[src/rtl/calc_pkg.sv]
// Shared sizing constants for the eight-way dispatch demux.
// Pure constants; no logic and no latency.
// No flow control here; consumers of these constants define backpressure.
package calc_pkg;

  localparam int WIDTH  = 32;
  localparam int NUM_CH = 8;
  localparam int SEL_W  = 3;
  localparam int CNT_W  = 16;

endpackage

[src/rtl/demux_slot.sv]
// Single-entry holding register for one output channel (full flag plus data).
// Latency 1: a word loaded on one edge is presented on valid/data after that edge.
// Backpressure: holds its word while ready is low; a drain and a load in the same cycle chain with no bubble.
module demux_slot #(
  parameter int WIDTH = calc_pkg::WIDTH
) (
  input  logic             clk,
  input  logic             rst_n,
  input  logic             flush,
  input  logic             load,
  input  logic [WIDTH-1:0] din,
  input  logic             ready,
  output logic             full,
  output logic [WIDTH-1:0] dout
);

  logic             full_q;
  logic [WIDTH-1:0] data_q;

  // A load wins over a drain so a consumer taking the word while a new one arrives sees no gap.
  // Data is zeroed whenever the slot empties so the output slice reads zero when idle.
  always_ff @(posedge clk or negedge rst_n) begin
    if (!rst_n) begin
      full_q <= 1'b0;
      data_q <= '0;
    end else if (flush) begin
      full_q <= 1'b0;
      data_q <= '0;
    end else if (load) begin
      full_q <= 1'b1;
      data_q <= din;
    end else if (full_q && ready) begin
      full_q <= 1'b0;
      data_q <= '0;
    end
  end

  assign full = full_q;
  assign dout = data_q;

endmodule

[src/rtl/dispatch_demux8.sv]
// Routes each accepted input word to one of NUM_CH single-entry output slots chosen by selector.
// Latency 1: an accepted word appears on its channel after the next rising edge; outputs are registered.
// Backpressure: in_ready drops when the selected slot is full and its consumer is not draining it, or during flush.
module dispatch_demux8 import calc_pkg::*; #(
  parameter int WIDTH  = calc_pkg::WIDTH,
  parameter int NUM_CH = calc_pkg::NUM_CH
) (
  input  logic                       clk,
  input  logic                       rst_n,
  input  logic [calc_pkg::SEL_W-1:0] selector,
  input  logic [WIDTH-1:0]           in_data,
  input  logic                       in_valid,
  output logic                       in_ready,
  input  logic                       flush,
  output logic [NUM_CH*WIDTH-1:0]    data_out,
  output logic [NUM_CH-1:0]          valid_out,
  input  logic [NUM_CH-1:0]          ready_in,
  output logic                       busy,
  output logic [15:0]                dispatch_cnt
);

  logic [NUM_CH-1:0] full;
  logic [NUM_CH-1:0] load;
  logic              accept;
  logic [15:0]       cnt_q;

  // Selected slot can take a word if empty or if its current word leaves this same cycle.
  always_comb begin
    in_ready = !flush && (!full[selector] || ready_in[selector]);
    accept   = in_valid && in_ready;
  end

  genvar i;
  generate
    for (i = 0; i < NUM_CH; i++) begin : g_slot
      // One-hot decode of the selector gated by a successful handshake.
      assign load[i] = accept && (selector == calc_pkg::SEL_W'(i));

      demux_slot #(
        .WIDTH (WIDTH)
      ) u_slot (
        .clk   (clk),
        .rst_n (rst_n),
        .flush (flush),
        .load  (load[i]),
        .din   (in_data),
        .ready (ready_in[i]),
        .full  (full[i]),
        .dout  (data_out[i*WIDTH +: WIDTH])
      );
    end
  endgenerate

  // Count accepted words; free-running wrap, untouched by flush.
  always_ff @(posedge clk or negedge rst_n) begin
    if (!rst_n) begin
      cnt_q <= '0;
    end else if (accept) begin
      cnt_q <= cnt_q + 16'd1;
    end
  end

  assign valid_out    = full;
  assign busy         = |full;
  assign dispatch_cnt = cnt_q;

endmodule

[config.mk]
export PLATFORM = asap7
export DESIGN_NAME = dispatch_demux8
export DESIGN_NICKNAME = d
export VERILOG_FILES = /design/src/rtl/calc_pkg.sv /design/src/rtl/demux_slot.sv /design/src/rtl/dispatch_demux8.sv
export SDC_FILE = /design/constraint.sdc
export NUM_CORES = 1
export LEC_CHECK = 0
export BUFFER_PORTS_ARGS = -buffer_cell BUFx2_ASAP7_75t_R
export CAP_MARGIN = 25
export CORE_ASPECT_RATIO = 1.2
export CORE_MARGIN = 0.5
export CORE_UTILIZATION = 40
export CORNER = BC
export CTS_CLUSTER_DIAMETER = 10
export DETAILED_ROUTE_END_ITERATION = 8
export SKIP_CTS_REPAIR_TIMING = 1
export SYNTH_ARGS = -nofsm -noshare
export SYNTH_HDL_FRONTEND = slang
export SYNTH_SLANG_ARGS = --single-unit
[constraint.sdc]
# times in ps, capacitances in fF
create_clock -name clk -period 665 [get_ports clk]
set_clock_uncertainty 15 [all_clocks]
set_input_delay 133 -clock clk [delete_from_list [all_inputs] [get_ports clk]]
set_output_delay 133 -clock clk [all_outputs]
set_load 10 [all_outputs]
# == Yosys cells after proc, flatten, opt, wreduce, memory -nomap -nowiden ==
# Cells that the tools add are included.
# word_totals
register_bits,280
out_inout_bits,282
input_bits,47
elab_cells,109
# classes
add_sub_neg,1
n_lt_le_gt_ge,1
reduce_logical,31
muxes,52
n_eq_ne,7
# op_table
op,count
32-bit two-way mux,24
1-bit two-way mux,26
3-bit nonzero test,8
1-bit logical AND,18
"16-bit by 1-bit adder with 16-bit output, second input constant",1
"3-bit == test, second input constant",4
8-bit OR reduction,1
1-bit binary-select mux with 3-bit select,2
"3-bit by 2-bit == test with 1-bit output, second input constant",2
"3-bit by 4-bit < comparator with 1-bit output, second input constant",1
"3-bit by 1-bit == test with 1-bit output, second input constant",1
3-bit zero test,1
1-bit zero test,2
1-bit logical OR,1

# == Longest topological paths before layout ==
# Gate-level depths: netlist of run 1.
# depth
ltp_word,9
depth_mapped,11
ltp_nobuf,6

# == Hierarchy ==
# A second synthesis of run 1 with hierarchy kept.
# unflattened
cells_unflattened,1589
area_unflattened_um2,220.508
# modules_own_cells
module,seq_area_each_um2,cells_per_inst,instances,area_per_inst_um2
demux_slot,12.510,183,8,25.471
dispatch_demux8,6.065,125,1,16.738

# == Worst setup path before layout of run 1 ==
# OpenSTA, ideal clock, no wires.
# synth_path
path_type,input-to-output
start,input port selector[0] (netlist bit)
end,output port in_ready
path_slack_ps,211.7
path_buffers,4
arrival_time_ps,305.3
path_stages,9
required_time_ps,517.0
cell_sequence,BUFx6f -> INVx2 -> BUFx6f -> OR4x1 -> OA211x2 -> OA21x2 -> BUFx2 -> BUFx2 -> AND2x2
# synth_between
elab_chain_len,5
word_cells_on_any_way,7
classes_between,mux: 4; reduce/logical: 3
# synth_lines
item,line_no,text
"start, declared",dispatch_demux8.sv:10,"input logic [calc_pkg::SEL_W-1:0] selector,"
1-bit binary-select mux with 3-bit select,dispatch_demux8.sv:29,in_ready = !flush && (!full[selector] || ready_in[selector]);
1-bit two-way mux (not written as such),dispatch_demux8.sv:29,
1-bit zero test,dispatch_demux8.sv:29,
1-bit logical OR *,dispatch_demux8.sv:29,
1-bit logical AND *,dispatch_demux8.sv:29,
"end, declared",dispatch_demux8.sv:13,"output logic in_ready,"
# Every way passes the cells marked *; elsewhere a longest branch is shown, timed or not. The select of a mux whose other input is x is not followed.

# == Final worst setup path of run 1 ==
# Same ends and word-level chain as after synthesis.

==> results.txt, run 1 <==
From synthesis to final layout, the design area changed by 17.5%. The initial detailed-routing violation count is about 330. The number of placed I/O pins came out at ~330. Clock tree synthesis selected as its root buffer the cell BUFx8_ASAP7_75t_R. For this run, the detailed router's first-pass iteration total came to 4. The count of inserted antenna diode cells is 0. The critical path arrival came out at around 440 ps. The clock insertion delay at the later pin of the skew report is ~66 ps. The number of setup violations in the final report is 0.

The most frequent cell after synthesis is INVx1_ASAP7_75t_R. For this run, the number of Yosys warnings is 1. After detailed routing, the number of remaining DRC violations is 0. The period utilization is roughly nine tenths. Counting flops and latches in the post-synthesis netlist gives 280. The number of distinct library cell variants in the gate-level netlist after synthesis came out at 28. The synthesized area per cell came out at 0.136 um^2. In the routed layout, each cell is associated on average with a via count of about 7.3. The area share of the largest cell type after synthesis came out at 49.5%.

The worst-path maximum fanout came out at 57. The critical path ends at in_ready. The cell area that synthesis handed to floorplanning was 215 um^2. Measured along the x axis, the die boundary spans 22.1 um. The worst setup path is captured at an output port.

The post-route setup TNS came out at 0 ps. STA classifies the critical path startpoint as an input port. The post-synthesis sequential area ratio is 49.5%. The end of the worst register-to-register path is g_slot[2].u_slot.dout[6].

The TritonCTS buffer count came out at 16. The placer's final routability congestion estimate is ~0.58. After synthesis, the cell types taking the most area are DFFASRHQNx1_ASAP7_75t_R, NOR2x1_ASAP7_75t_R, AND4x1_ASAP7_75t_R, AO21x1_ASAP7_75t_R, INVx1_ASAP7_75t_R. Headroom to the max-slew limit came out at between 20 and 25%. The deepest level of the CTS H-tree came out at 1. The number of instances in the placed design came out at about 2.2k. The final-report hold violation count was 0. The transition at the pin with the smallest max-transition slack came out at 242 ps. The share of cells above drive strength 1 is between 20% and 30%. The net total in the final layout came out at 2125. The number of nets with antenna violations after routing came out at 0. The number of global-route vias before repair is 14.7k. Setup repair after global routing left no endpoint under its margin. The HPWL reported at the end of detailed placement came out at roughly 4000 um. The number of port buffers came out at 328. The max-slew violation count is 0. The required arrival time at the worst endpoint is a little over 500 ps. The total overflow reported by the global router came out at 0. The height of the die came out at about 26 um. The source of the worst register-to-register timing path is g_slot[2].u_slot.full.

The proportion of register bits with asynchronous set or reset after synthesis is 100%. Counting instances in the post-synthesis netlist gives the leading cell types as INVx1_ASAP7_75t_R, DFFASRHQNx1_ASAP7_75t_R, NOR2x1_ASAP7_75t_R. In this run the standard cell core region covers about 530 um^2. For this design the ratio of total power to cell area is roughly 5000 nW/um^2. Clock-pin slew was measured on the worst setup and hold paths at around 13 ps.

TritonCTS built the clock tree. In the synthesized netlist, the number of instances is 1581. The maximum vdd ir drop came out at 2.22 mV. The max-cap check violation count came out at 0. The first global-routing pass estimated roughly 8800 um of wire. The final critical delay including setup and external delays came out at 589 ps.

The largest net degree at the start of global routing is 99. The count of vias placed by the detailed router is about 17k. The register-to-register setup slack is roughly 280 ps. The flow ran to the end, and the final reports show no timing, DRC or antenna violations. The starting utilization of the core area is 40.6%.

The routed wire length per instance came out at ~2.6 um. The biggest area contributor in the post-synthesis netlist is DFFASRHQNx1_ASAP7_75t_R. The floorplan has 93 rows. Clock tree synthesis found a total of 280 sinks. The finished layout holds around 2.3k standard cells, fillers aside. The worst hold path class is register to register. In this run the deepest clock path goes through 3 buffers. In the synthesized netlist the dominant register cell turns out to be DFFASRHQNx1_ASAP7_75t_R. Derived from the worst setup path, the maximum achievable clock frequency is about 1700 MHz.

The leakage dissipation is ~0.12 uW. The worst register-to-register path has a depth of 6. The wire length after detailed routing is 5950 um. The die covers about 580 um^2. Tracing the worst setup path back leads to its startpoint at selector[0].

The worst setup path is of the input port to output port kind. Global routing used a little under an eighth of the available tracks across all layers.
## cell type report
type                    count  area, um^2
inverters                 286        12.5
clock buffers              23        6.14
fillers                  2877         277
clock inverters             5       0.423
multi-input cells         867        83.2
repair buffers            347        25.9
flip-flops and latches    280         106
well taps                 186        5.42
tie cells                 280        12.2
## critical path, stage by stage
cell                 delay (ps)
BUFx2_ASAP7_75t_R            38
INVx3_ASAP7_75t_R            72
OA211x2_ASAP7_75t_R          60
NOR2x1_ASAP7_75t_R           10
OA21x2_ASAP7_75t_R           38
AND2x2_ASAP7_75t_R           24
BUFx2_ASAP7_75t_R            26
## power by group
part | total, uW | internal (uW) | switching [uW] | leakage [uW]
Clock | 494 | 262 | 232 | 0.00637
Combinational | 335 | 85.8 | 249 | 0.0864
Sequential | 441 | 415 | 26.2 | 0.0285
Total | 1270 | 763 | 507 | 0.121
## worst min path at each step
stage / end / startpoint / slack (ps) / cells past startpoint
after floorplan: dispatch_cnt[2] / dispatch_cnt[2] / 23 / 1
after global placement: dispatch_cnt[2] / dispatch_cnt[2] / 25 / 1
after detailed placement: dispatch_cnt[2] / dispatch_cnt[2] / 25 / 1
after CTS: dispatch_cnt[2] / dispatch_cnt[2] / 25 / 1
after global routing: dispatch_cnt[2] / dispatch_cnt[2] / 26 / 1
final: dispatch_cnt[2] / dispatch_cnt[2] / 25 / 1
## metal layers
metal / global-route usage (%) / wire length [um]
M2: 28.9 / 2190
M3: 25.1 / 2990
M4: 2.21 / 614
M5: 2.19 / 159
M6: 0 / 0
M7: 0 / 0
## cells by family after synthesis
kind of cell | after synthesis | share of synthesized area [%]
and+or+nand+nor | 569 | 25.2
buffers and inverters | 433 | 11.7
AOI/OAI and AO/OA | 284 | 12.5
DFF | 280 | 49.5
xor gates and xnor gates | 14 | 1.06
other | 1 | 0.0204
## layout by cell type (no fill, tap or decap), types with 5 or more instances in the layout
master,instances
AND2x2_ASAP7_75t_R,12
AND3x1_ASAP7_75t_R,71
AND4x1_ASAP7_75t_R,199
AND5x1_ASAP7_75t_R,5
AO21x1_ASAP7_75t_R,195
AO21x2_ASAP7_75t_R,70
BUFx16f_ASAP7_75t_R,14
BUFx2_ASAP7_75t_R,328
BUFx3_ASAP7_75t_R,15
BUFx6f_ASAP7_75t_R,5
BUFx8_ASAP7_75t_R,5
DFFASRHQNx1_ASAP7_75t_R,280
INVx1_ASAP7_75t_R,285
NAND2x1_ASAP7_75t_R,6
NAND3x2_ASAP7_75t_R,6
NOR2x1_ASAP7_75t_R,263
OAI21x1_ASAP7_75t_R,8
TIEHIx1_ASAP7_75t_R,280
XNOR2x2_ASAP7_75t_R,12
## per-stage QoR
stage / total power (uW) / worst slack, ps / cell area, um^2 / hold WS [ps] / util (%)
after detailed placement: 786 / 76.0 / 245 / 25.0 / 46.4
after global routing: 1300 / 69.3 / 252 / 26.5 / 47.7
after global placement: 784 / 81.8 / 245 / 24.9 / 46.4
final: 1270 / 76.0 / 252 / 24.9 / 47.7
after CTS: 1280 / 84.9 / 252 / 25.2 / 47.7
after floorplan: 715 / 212 / 227 / 23.3 / -
## state kept, by name, summed over array words and instances, names as in the netlist
name	cells
dispatch_cnt	16
g_slot.u_slot.dout	256
g_slot.u_slot.full	8
(Power assumes the default switching activity.)
==> run 2: changes to the inputs <==
==> constraint.sdc (replaced) <==
# times in ps, capacitances in fF
create_clock -name clk -period 760 [get_ports clk]
set_clock_uncertainty 15 [all_clocks]
set_input_delay 152 -clock clk [delete_from_list [all_inputs] [get_ports clk]]
set_output_delay 152 -clock clk [all_outputs]
set_load 10 [all_outputs]
==> run 2 against run 1 <==
Final cell count shrank 0.18%. Highest routed layer unchanged. Cell area hardly changed. Register-to-register slack better by 72 ps. Sequential share of layout area is essentially flat. Combinational power down 13%.
==> results.txt, run 2 (synthesized netlist as in run 1, its figures left out) <==
The placer's final routability congestion estimate is around 0.57. The worst slew margin relative to its limit is ~20%. After clock tree synthesis, the clock-pin slew on the worst setup and hold paths is around 13 ps.

The period utilization is about 77%. In the global route stage, overall resource usage came out at a little under an eighth. The worst-case setup slack after placement came out at 188 ps. The max-cap check violation count came out at 0. The critical path arrival came out at 416 ps. Leaving out fill and tap cells, the most frequent cell in the layout is BUFx2_ASAP7_75t_R. The HPWL reported at the end of detailed placement is slightly below 4000 um. The slowest library cell on the worst path is OA211x2_ASAP7_75t_R. The height of the die came out at between 20 and 30 um. The register with the most flip-flops in the layout has 256 of them.

The share of cells above drive strength 1 is 23.2%. After detailed routing, the number of remaining DRC violations is 0. The sum of buffers and inverters on the critical path is 3.

For this design, the sink count on the clock tree is between 200 and 300. At the pin with the least slew margin, the transition time is 257 ps. The total placed instance area came out at 245 um^2. The final-report hold violation count came out at 0. The most numerous cell type found on the critical path is BUFx2_ASAP7_75t_R. The total overflow reported by the global router came out at 0.

The leakage dissipation is roughly 0.12 uW. CTS built an H-tree with a depth of 1. The maximum vdd ir drop is approximately 1.9 mV. STA classifies the critical path endpoint as an output port.

The count of inserted antenna diode cells came out at 0. The worst setup path is launched from an input port. The net count of the finished layout is 2122. The floorplan has slightly above 90 rows. The die footprint came out at ~580 um^2. The root buffer cell is BUFx8_ASAP7_75t_R. The minimum setup slack in the final design is around 180 ps. The switching power total came out at around 440 uW. The number of iterations in the first detailed-routing pass is 3.

The relative contribution of sequential cells to total power came out at 34.8%. The detailed router finished its first iteration with ~390 violations. Net switching is between 30% and 40% of the power. The horizontal extent of the die came out at about 22 um. After routing the design area is approximately 250 um^2.

The count of buffers added on input and output ports is approximately 330. For this run, the top clock speed supported by timing is between 1500 and 2000 MHz. The largest net degree at the start of global routing is 106. The worst-path maximum fanout came out at 62.

The number of nets with antenna violations after routing is 0. The number of vias per cell is ~7.4. Setup repair after global routing left no endpoint under its margin. Setup violations remaining at the end of the flow were counted as 0. The clock tree buffer depth came out at 3.

The placeable core region came out at 529 um^2. Combinational cells account for between 20% and 30% of the total power. The kind of cell with the highest combined delay on the critical path is compound AO/OA/AOI/OAI gates. The tightest hold path in the finished design has a slack of approximately 26 ps.

By startpoint and endpoint, the worst setup path is classified as input port to output port. The worst hold path class is register to register. The max-slew violation count came out at 0. The biggest cell delay along the critical path came out at roughly 62 ps. Traced cell by cell, the critical path runs through BUFx2, BUFx3, OA211x2, NOR2x1, OA21x2, AND2x2, BUFx2. The routed design could run at a clock period as short as 583 ps. TritonCTS built the clock tree. Dividing the detail-routed wire length by the instance count gives ~2.6 um. The starting utilization of the core area is between 40% and 50%. The clock insertion delay at the later pin of the skew report came out at roughly 66 ps. The flow ran to the end, and the final reports show no timing, DRC or antenna violations.

The number of placed I/O pins came out at ~330. The clock network accounts for about two fifths of the total power. The library cells used most frequently in the layout, excluding fill and tap cells, are BUFx2_ASAP7_75t_R, INVx1_ASAP7_75t_R, DFFASRHQNx1_ASAP7_75t_R, TIEHIx1_ASAP7_75t_R, NOR2x1_ASAP7_75t_R. The relative area change from synthesis to final layout came out at 17.5%. The count of vias placed by the detailed router came out at ~17k. The total power divided by cell area came out at 4410 nW/um^2. After routing, the total negative slack on setup checks comes to 0 ps. The cell internal power dissipation is around 670 uW. The number of global-route vias before repair is 14.8k. The number of clock buffers added by TritonCTS is 16. The first global-routing pass estimated approximately 8800 um of wire. The wire length after detailed routing is 5930 um.

Data on the critical path is required at its endpoint by roughly 590 ps.
==> run 2: cell types whose count changed in the layout (fill, tap and decap cells not counted) <==
cell | before | now
BUFx3_ASAP7_75t_R | 15 | 11
BUFx2_ASAP7_75t_R | 328 | 330
INVx4_ASAP7_75t_R | 2 | 0
BUFx16f_ASAP7_75t_R | 14 | 15
CKINVDCx8_ASAP7_75t_R | 0 | 1
INVx3_ASAP7_75t_R | 3 | 2
INVx5_ASAP7_75t_R | 1 | 0
==> run 2: final timing paths <==
| check | startpoint | to | slack, ps | cells past startpoint |
|---|---|---|---|---|
| min | dispatch_cnt[2] | dispatch_cnt[2] | 26 | 1 |
| max reg2reg | g_slot[2].u_slot.full | g_slot[3].u_slot.dout[8] | 354 | 8 |
| min reg2reg | dispatch_cnt[2] | dispatch_cnt[2] | 26 | 1 |
| min in group asynchronous | rst_n | dispatch_cnt[10] | 71 | 1 |
| max | selector[0] | in_ready | 177 | 7 |
| max in group asynchronous | rst_n | g_slot[2].u_slot.dout[24] | 479 | 2 |
==> run 2: layout make-up <==
| class | count | area (um^2) |
|---|---|---|
| repair buffers | 344 | 25.9 |
| well taps | 186 | 5.42 |
| multi-input cells | 867 | 83.2 |
| inverters | 286 | 12.5 |
| flip-flops and latches | 280 | 106 |
| tie cells | 280 | 12.2 |
| clock buffers | 25 | 6.28 |
| clock inverters | 2 | 0.394 |
| fillers | 2838 | 277 |
==> run 2: layer usage <==
layer	vias to the layer above	wire, um	GRT usage [%]
M3	1255	2960	24.6
M7	-	0	0
M5	0	143	1.98
M2	9494	2260	29.8
M6	0	0	0
M1	5807	-	-
M4	188	565	1.90
==> run 2: per-stage QoR <==
stage	util (%)	total power, uW	std cells
2_1_floorplan	-	626	1860
3_3_place_gp	46.3	686	2242
3_5_place_dp	46.4	688	2243
4_1_cts	47.7	1120	2270
5_1_grt	47.7	1140	2270
6_report	47.7	1110	2270
==> run 2: power groups by stage <==
stage	combinational (uW)	sequential (uW)	clock, uW
2_1_floorplan	234	392	0
3_3_place_gp	291	395	0
3_5_place_dp	293	395	0
4_1_cts	293	387	435
5_1_grt	303	388	449
6_report	293	387	432
==> run 2: worst reg2reg max path, stage delays in order, from the launching register on <==
cell                     delay, ps
DFFASRHQNx1_ASAP7_75t_R         54
AND2x2_ASAP7_75t_R              24
AO211x2_ASAP7_75t_R             16
AO32x2_ASAP7_75t_R              33
OA211x2_ASAP7_75t_R             75
BUFx16f_ASAP7_75t_R             43
BUFx6f_ASAP7_75t_R              58
AND4x1_ASAP7_75t_R              62
AO21x2_ASAP7_75t_R              18
==> run 3: changes to the inputs <==
--- a/config.mk
+++ b/config.mk
@@ -5,6 +5,7 @@
 export SDC_FILE = /design/constraint.sdc
 export NUM_CORES = 1
 export LEC_CHECK = 0
+export ABC_AREA = 1
 export BUFFER_PORTS_ARGS = -buffer_cell BUFx2_ASAP7_75t_R
 export CAP_MARGIN = 25
 export CORE_ASPECT_RATIO = 1.2
==> constraint.sdc (replaced) <==
# times in ps, capacitances in fF
create_clock -name clk -period 510 [get_ports clk]
set_clock_uncertainty 15 [all_clocks]
set_input_delay 102 -clock clk [delete_from_list [all_inputs] [get_ports clk]]
set_output_delay 102 -clock clk [all_outputs]
set_load 10 [all_outputs]
==> run 3 against run 2 <==
Die area grew 7.3%. Global-route usage shrank 1.2 points. Critical path type unchanged. Largest cell class unchanged. Non-clock buffer count grew 28. Register-to-register slack lost 150 ps.
==> results.txt, run 3 <==
The run finished with clean final reports. The timing-limited maximum frequency is 2610 MHz. The number of global-route vias before repair was between 10k and 15k.

The wire length after detailed routing came out at around 5600 um. The worst hold-check slack is between 20 and 25 ps. The first detailed-routing pass ran for 4 iterations.

In the layout the commonest cells are BUFx2_ASAP7_75t_R, INVx1_ASAP7_75t_R, DFFASRHQNx1_ASAP7_75t_R, TIEHIx1_ASAP7_75t_R, OAI21x1_ASAP7_75t_R. The post-route setup TNS came out at 0 ps. Yosys instantiated no cell more often than INVx1_ASAP7_75t_R. The repair_antennas step left the layout with diodes totalling 0. The worst setup path is of the input port to output port kind. The source of the worst register-to-register timing path is g_slot[1].u_slot.full.

The relative area change from synthesis to final layout came out at 16.4%. The worst-case setup slack after placement came out at approximately 93 ps. Counting instances in the post-synthesis netlist gives the leading cell types as INVx1_ASAP7_75t_R, DFFASRHQNx1_ASAP7_75t_R, OAI21x1_ASAP7_75t_R. The register-to-register setup slack is roughly 200 ps.

The final standard cell area without fillers came out at around 270 um^2. The initial detailed-routing violation count is 326. The dominant register cell in the synthesized netlist is DFFASRHQNx1_ASAP7_75t_R. The area share of the largest cell type after synthesis came out at 46.0%. The biggest cell delay along the critical path is 35 ps. The placer's final routability congestion estimate is around 0.57.

The number of filler instances in the final layout came out at 2937. The worst-path maximum fanout is 14. The synthesized area per cell came out at about 0.17 um^2.

Sequential elements use between 40% and 50% of the synthesized area. The synthesized cell area is between 200 and 250 um^2. The biggest area contributor in the post-synthesis netlist is DFFASRHQNx1_ASAP7_75t_R. The first global-routing pass estimated between 8000 and 9000 um of wire. The final critical delay including setup and external delays came out at around 380 ps. The die footprint came out at ~630 um^2. The final-report hold violation count came out at 0. Entering global routing, the biggest net connects ~90 pins.

Clock tree synthesis found a total of 280 sinks. The total routing resource utilization after global routing came out at ~11%. The total power came out at ~1700 uW. The clock tree buffer depth is 3. The clock insertion delay at the later pin of the skew report came out at approximately 66 ps. For hold timing, the worst endpoint is g_slot[1].u_slot.dout[31].

The tool flagged a number of max-cap violations equal to 0. The minimum setup slack in the final design is 127 ps. Measured in cells, the most critical reg-to-reg path has a length of 9.

The slowest library cell on the worst path is BUFx2_ASAP7_75t_R. The commonest non-fill, non-tap cell in the layout is BUFx2_ASAP7_75t_R. Counting instances, the worst hold path has a depth of 1. The critical path arrival is between 200 and 300 ps. By area the synthesized netlist is led by DFFASRHQNx1_ASAP7_75t_R, OAI21x1_ASAP7_75t_R, NAND3x1_ASAP7_75t_R, NAND3x2_ASAP7_75t_R, INVx1_ASAP7_75t_R. Traced cell by cell, the critical path runs through BUFx2, INVx4, NOR2x1, OAI21x1, AOI21x1, NOR2x1, OAI21x1, INVx1, BUFx2. Clock tree synthesis inserted a total of 17 buffers. After synthesis, the largest family of logic cells by area is simple AND/OR/NAND/NOR gates. The total placed instance area is 262 um^2. The number of setup violations in the final report is 0. The xor/xnor share of the synthesized area came out at 0.903%. In the final design database the tool counted 1943 nets.

Across the whole layout, storage elements account for ~110 um^2. The max-slew violation count came out at 0. Summed over all cells, the static leakage comes to roughly 0.13 uW.

The height of the die is 27.3 um. The end of the worst register-to-register path is dispatch_cnt[5]. The total overflow reported by the global router came out at 0. Dividing the detail-routed wire length by the instance count gives between 2 and 3 um. The deepest level of the CTS H-tree came out at 1. For the pin with the worst max-slew slack, the measured transition is 258 ps. The proportion of register bits with asynchronous set or reset after synthesis is 100%. The register with the most flip-flops in the layout has 256 of them.

Headroom to the max-slew limit came out at 19.4%. In this run the clock root is driven by a BUFx8_ASAP7_75t_R. Once detailed placement completed, the half-perimeter wirelength came to 4090 um. The required arrival time at the worst endpoint is between 300 and 400 ps. The number of placed I/O pins is approximately 330.

The remaining routing DRC violations came out at 0. TritonCTS built the clock tree. The count of nets left with antenna violations once routing finished came out at 0. The number of vias per cell came out at around 7.1.

The total of warnings raised by yosys is 1. The area of combinational cells with multiple inputs is 96.3 um^2. The synthesized-area fraction occupied by adder cells came out at 0%. The startpoint identified for the worst hold timing path is g_slot[1].u_slot.dout[31].

The clock transition time at the flip-flop clock pins of the worst setup and hold paths came out at between 10 and 15 ps. Setup repair after global routing left no endpoint under its margin. For this block, the via count after detailed routing is 14.8k. The post-synthesis cell count is roughly 1.4k. The worst hold path class is register to register.

The number of port buffers came out at around 330. Across the VDD grid, the largest voltage drop is roughly 4.6 mV. The cell row count is 97. Counting flops and latches in the post-synthesis netlist gives between 200 and 300. The starting utilization of the core area is 40.3%. The period utilization is roughly three quarters. STA classifies the critical path startpoint as an input port. The placeable core region is ~570 um^2. The number of distinct library cell variants in the gate-level netlist after synthesis came out at 28. The floorplan step set the die width to 22.9 um.

The total power divided by cell area is 6160 nW/um^2. The simple-gate share of the synthesized area came out at roughly 25%. The share of cells above drive strength 1 is 26.7%.

The complex-gate fraction of the synthesized area came out at between 10% and 20%. STA classifies the critical path endpoint as an output port.
==> run 3: report_power, final <==
part | switching, uW | leakage [uW] | internal, uW | total (uW)
Clock | 318 | 0.00630 | 326 | 644
Sequential | 31.8 | 0.0284 | 529 | 561
Combinational | 347 | 0.0906 | 103 | 450
Total | 697 | 0.125 | 957 | 1650
==> run 3: cells by family after synthesis <==
| kind of cell | Yosys count |
|---|---|
| buffers and inverters | 428 |
| flip-flops | 280 |
| AO/OA/AOI/OAI | 305 |
| XOR/XNOR | 13 |
| other | 1 |
| AND/OR/NAND/NOR | 331 |
==> run 3: critical path: cells and delay by family <==
family | cells | cell delay (ps)
AND/OR/NAND/NOR | 2 | 25
AO/OA/AOI/OAI | 3 | 40
buffers and inverters | 4 | 94
==> run 3: worst max path at each step <==
stage | slack (ps) | to | depth (start not counted) | start
final | 127 | in_ready | 9 | selector[0]
after detailed placement | 93 | g_slot[7].u_slot.dout[9] | 10 | selector[0]
after global routing | 118 | in_ready | 9 | selector[0]
after global placement | 96 | g_slot[7].u_slot.dout[9] | 10 | selector[1]
after floorplan | 173 | in_ready | 9 | selector[0]
after CTS | 126 | in_ready | 9 | selector[0]
==> run 3: cell type report <==
cell class,instances,area share (%)
clock buffers,22,2.14
clock inverters,7,0.439
inverters,296,4.83
multi-input cells,649,35.8
flip-flops and latches,280,39.5
well taps,194,2.10
tie cells,280,4.56
repair buffers,372,10.6
==> run 3: through the flow <==
stage | util (%) | std cells
after detailed placement | 45.7 | 2071
after global placement | 45.7 | 2071
after global routing | 46.9 | 2100
final | 46.9 | 2100
after CTS | 46.9 | 2100
after floorplan | - | 1637
==> run 3: layer usage <==
metal  up-vias  wire length, um  track usage, %
M1        4980                -               -
M2        8696             2190            26.4
M3         989             2790            22.0
M4         170              488            2.36
M5           0              133            1.65
M6           0                0               0
M7           -                0               0
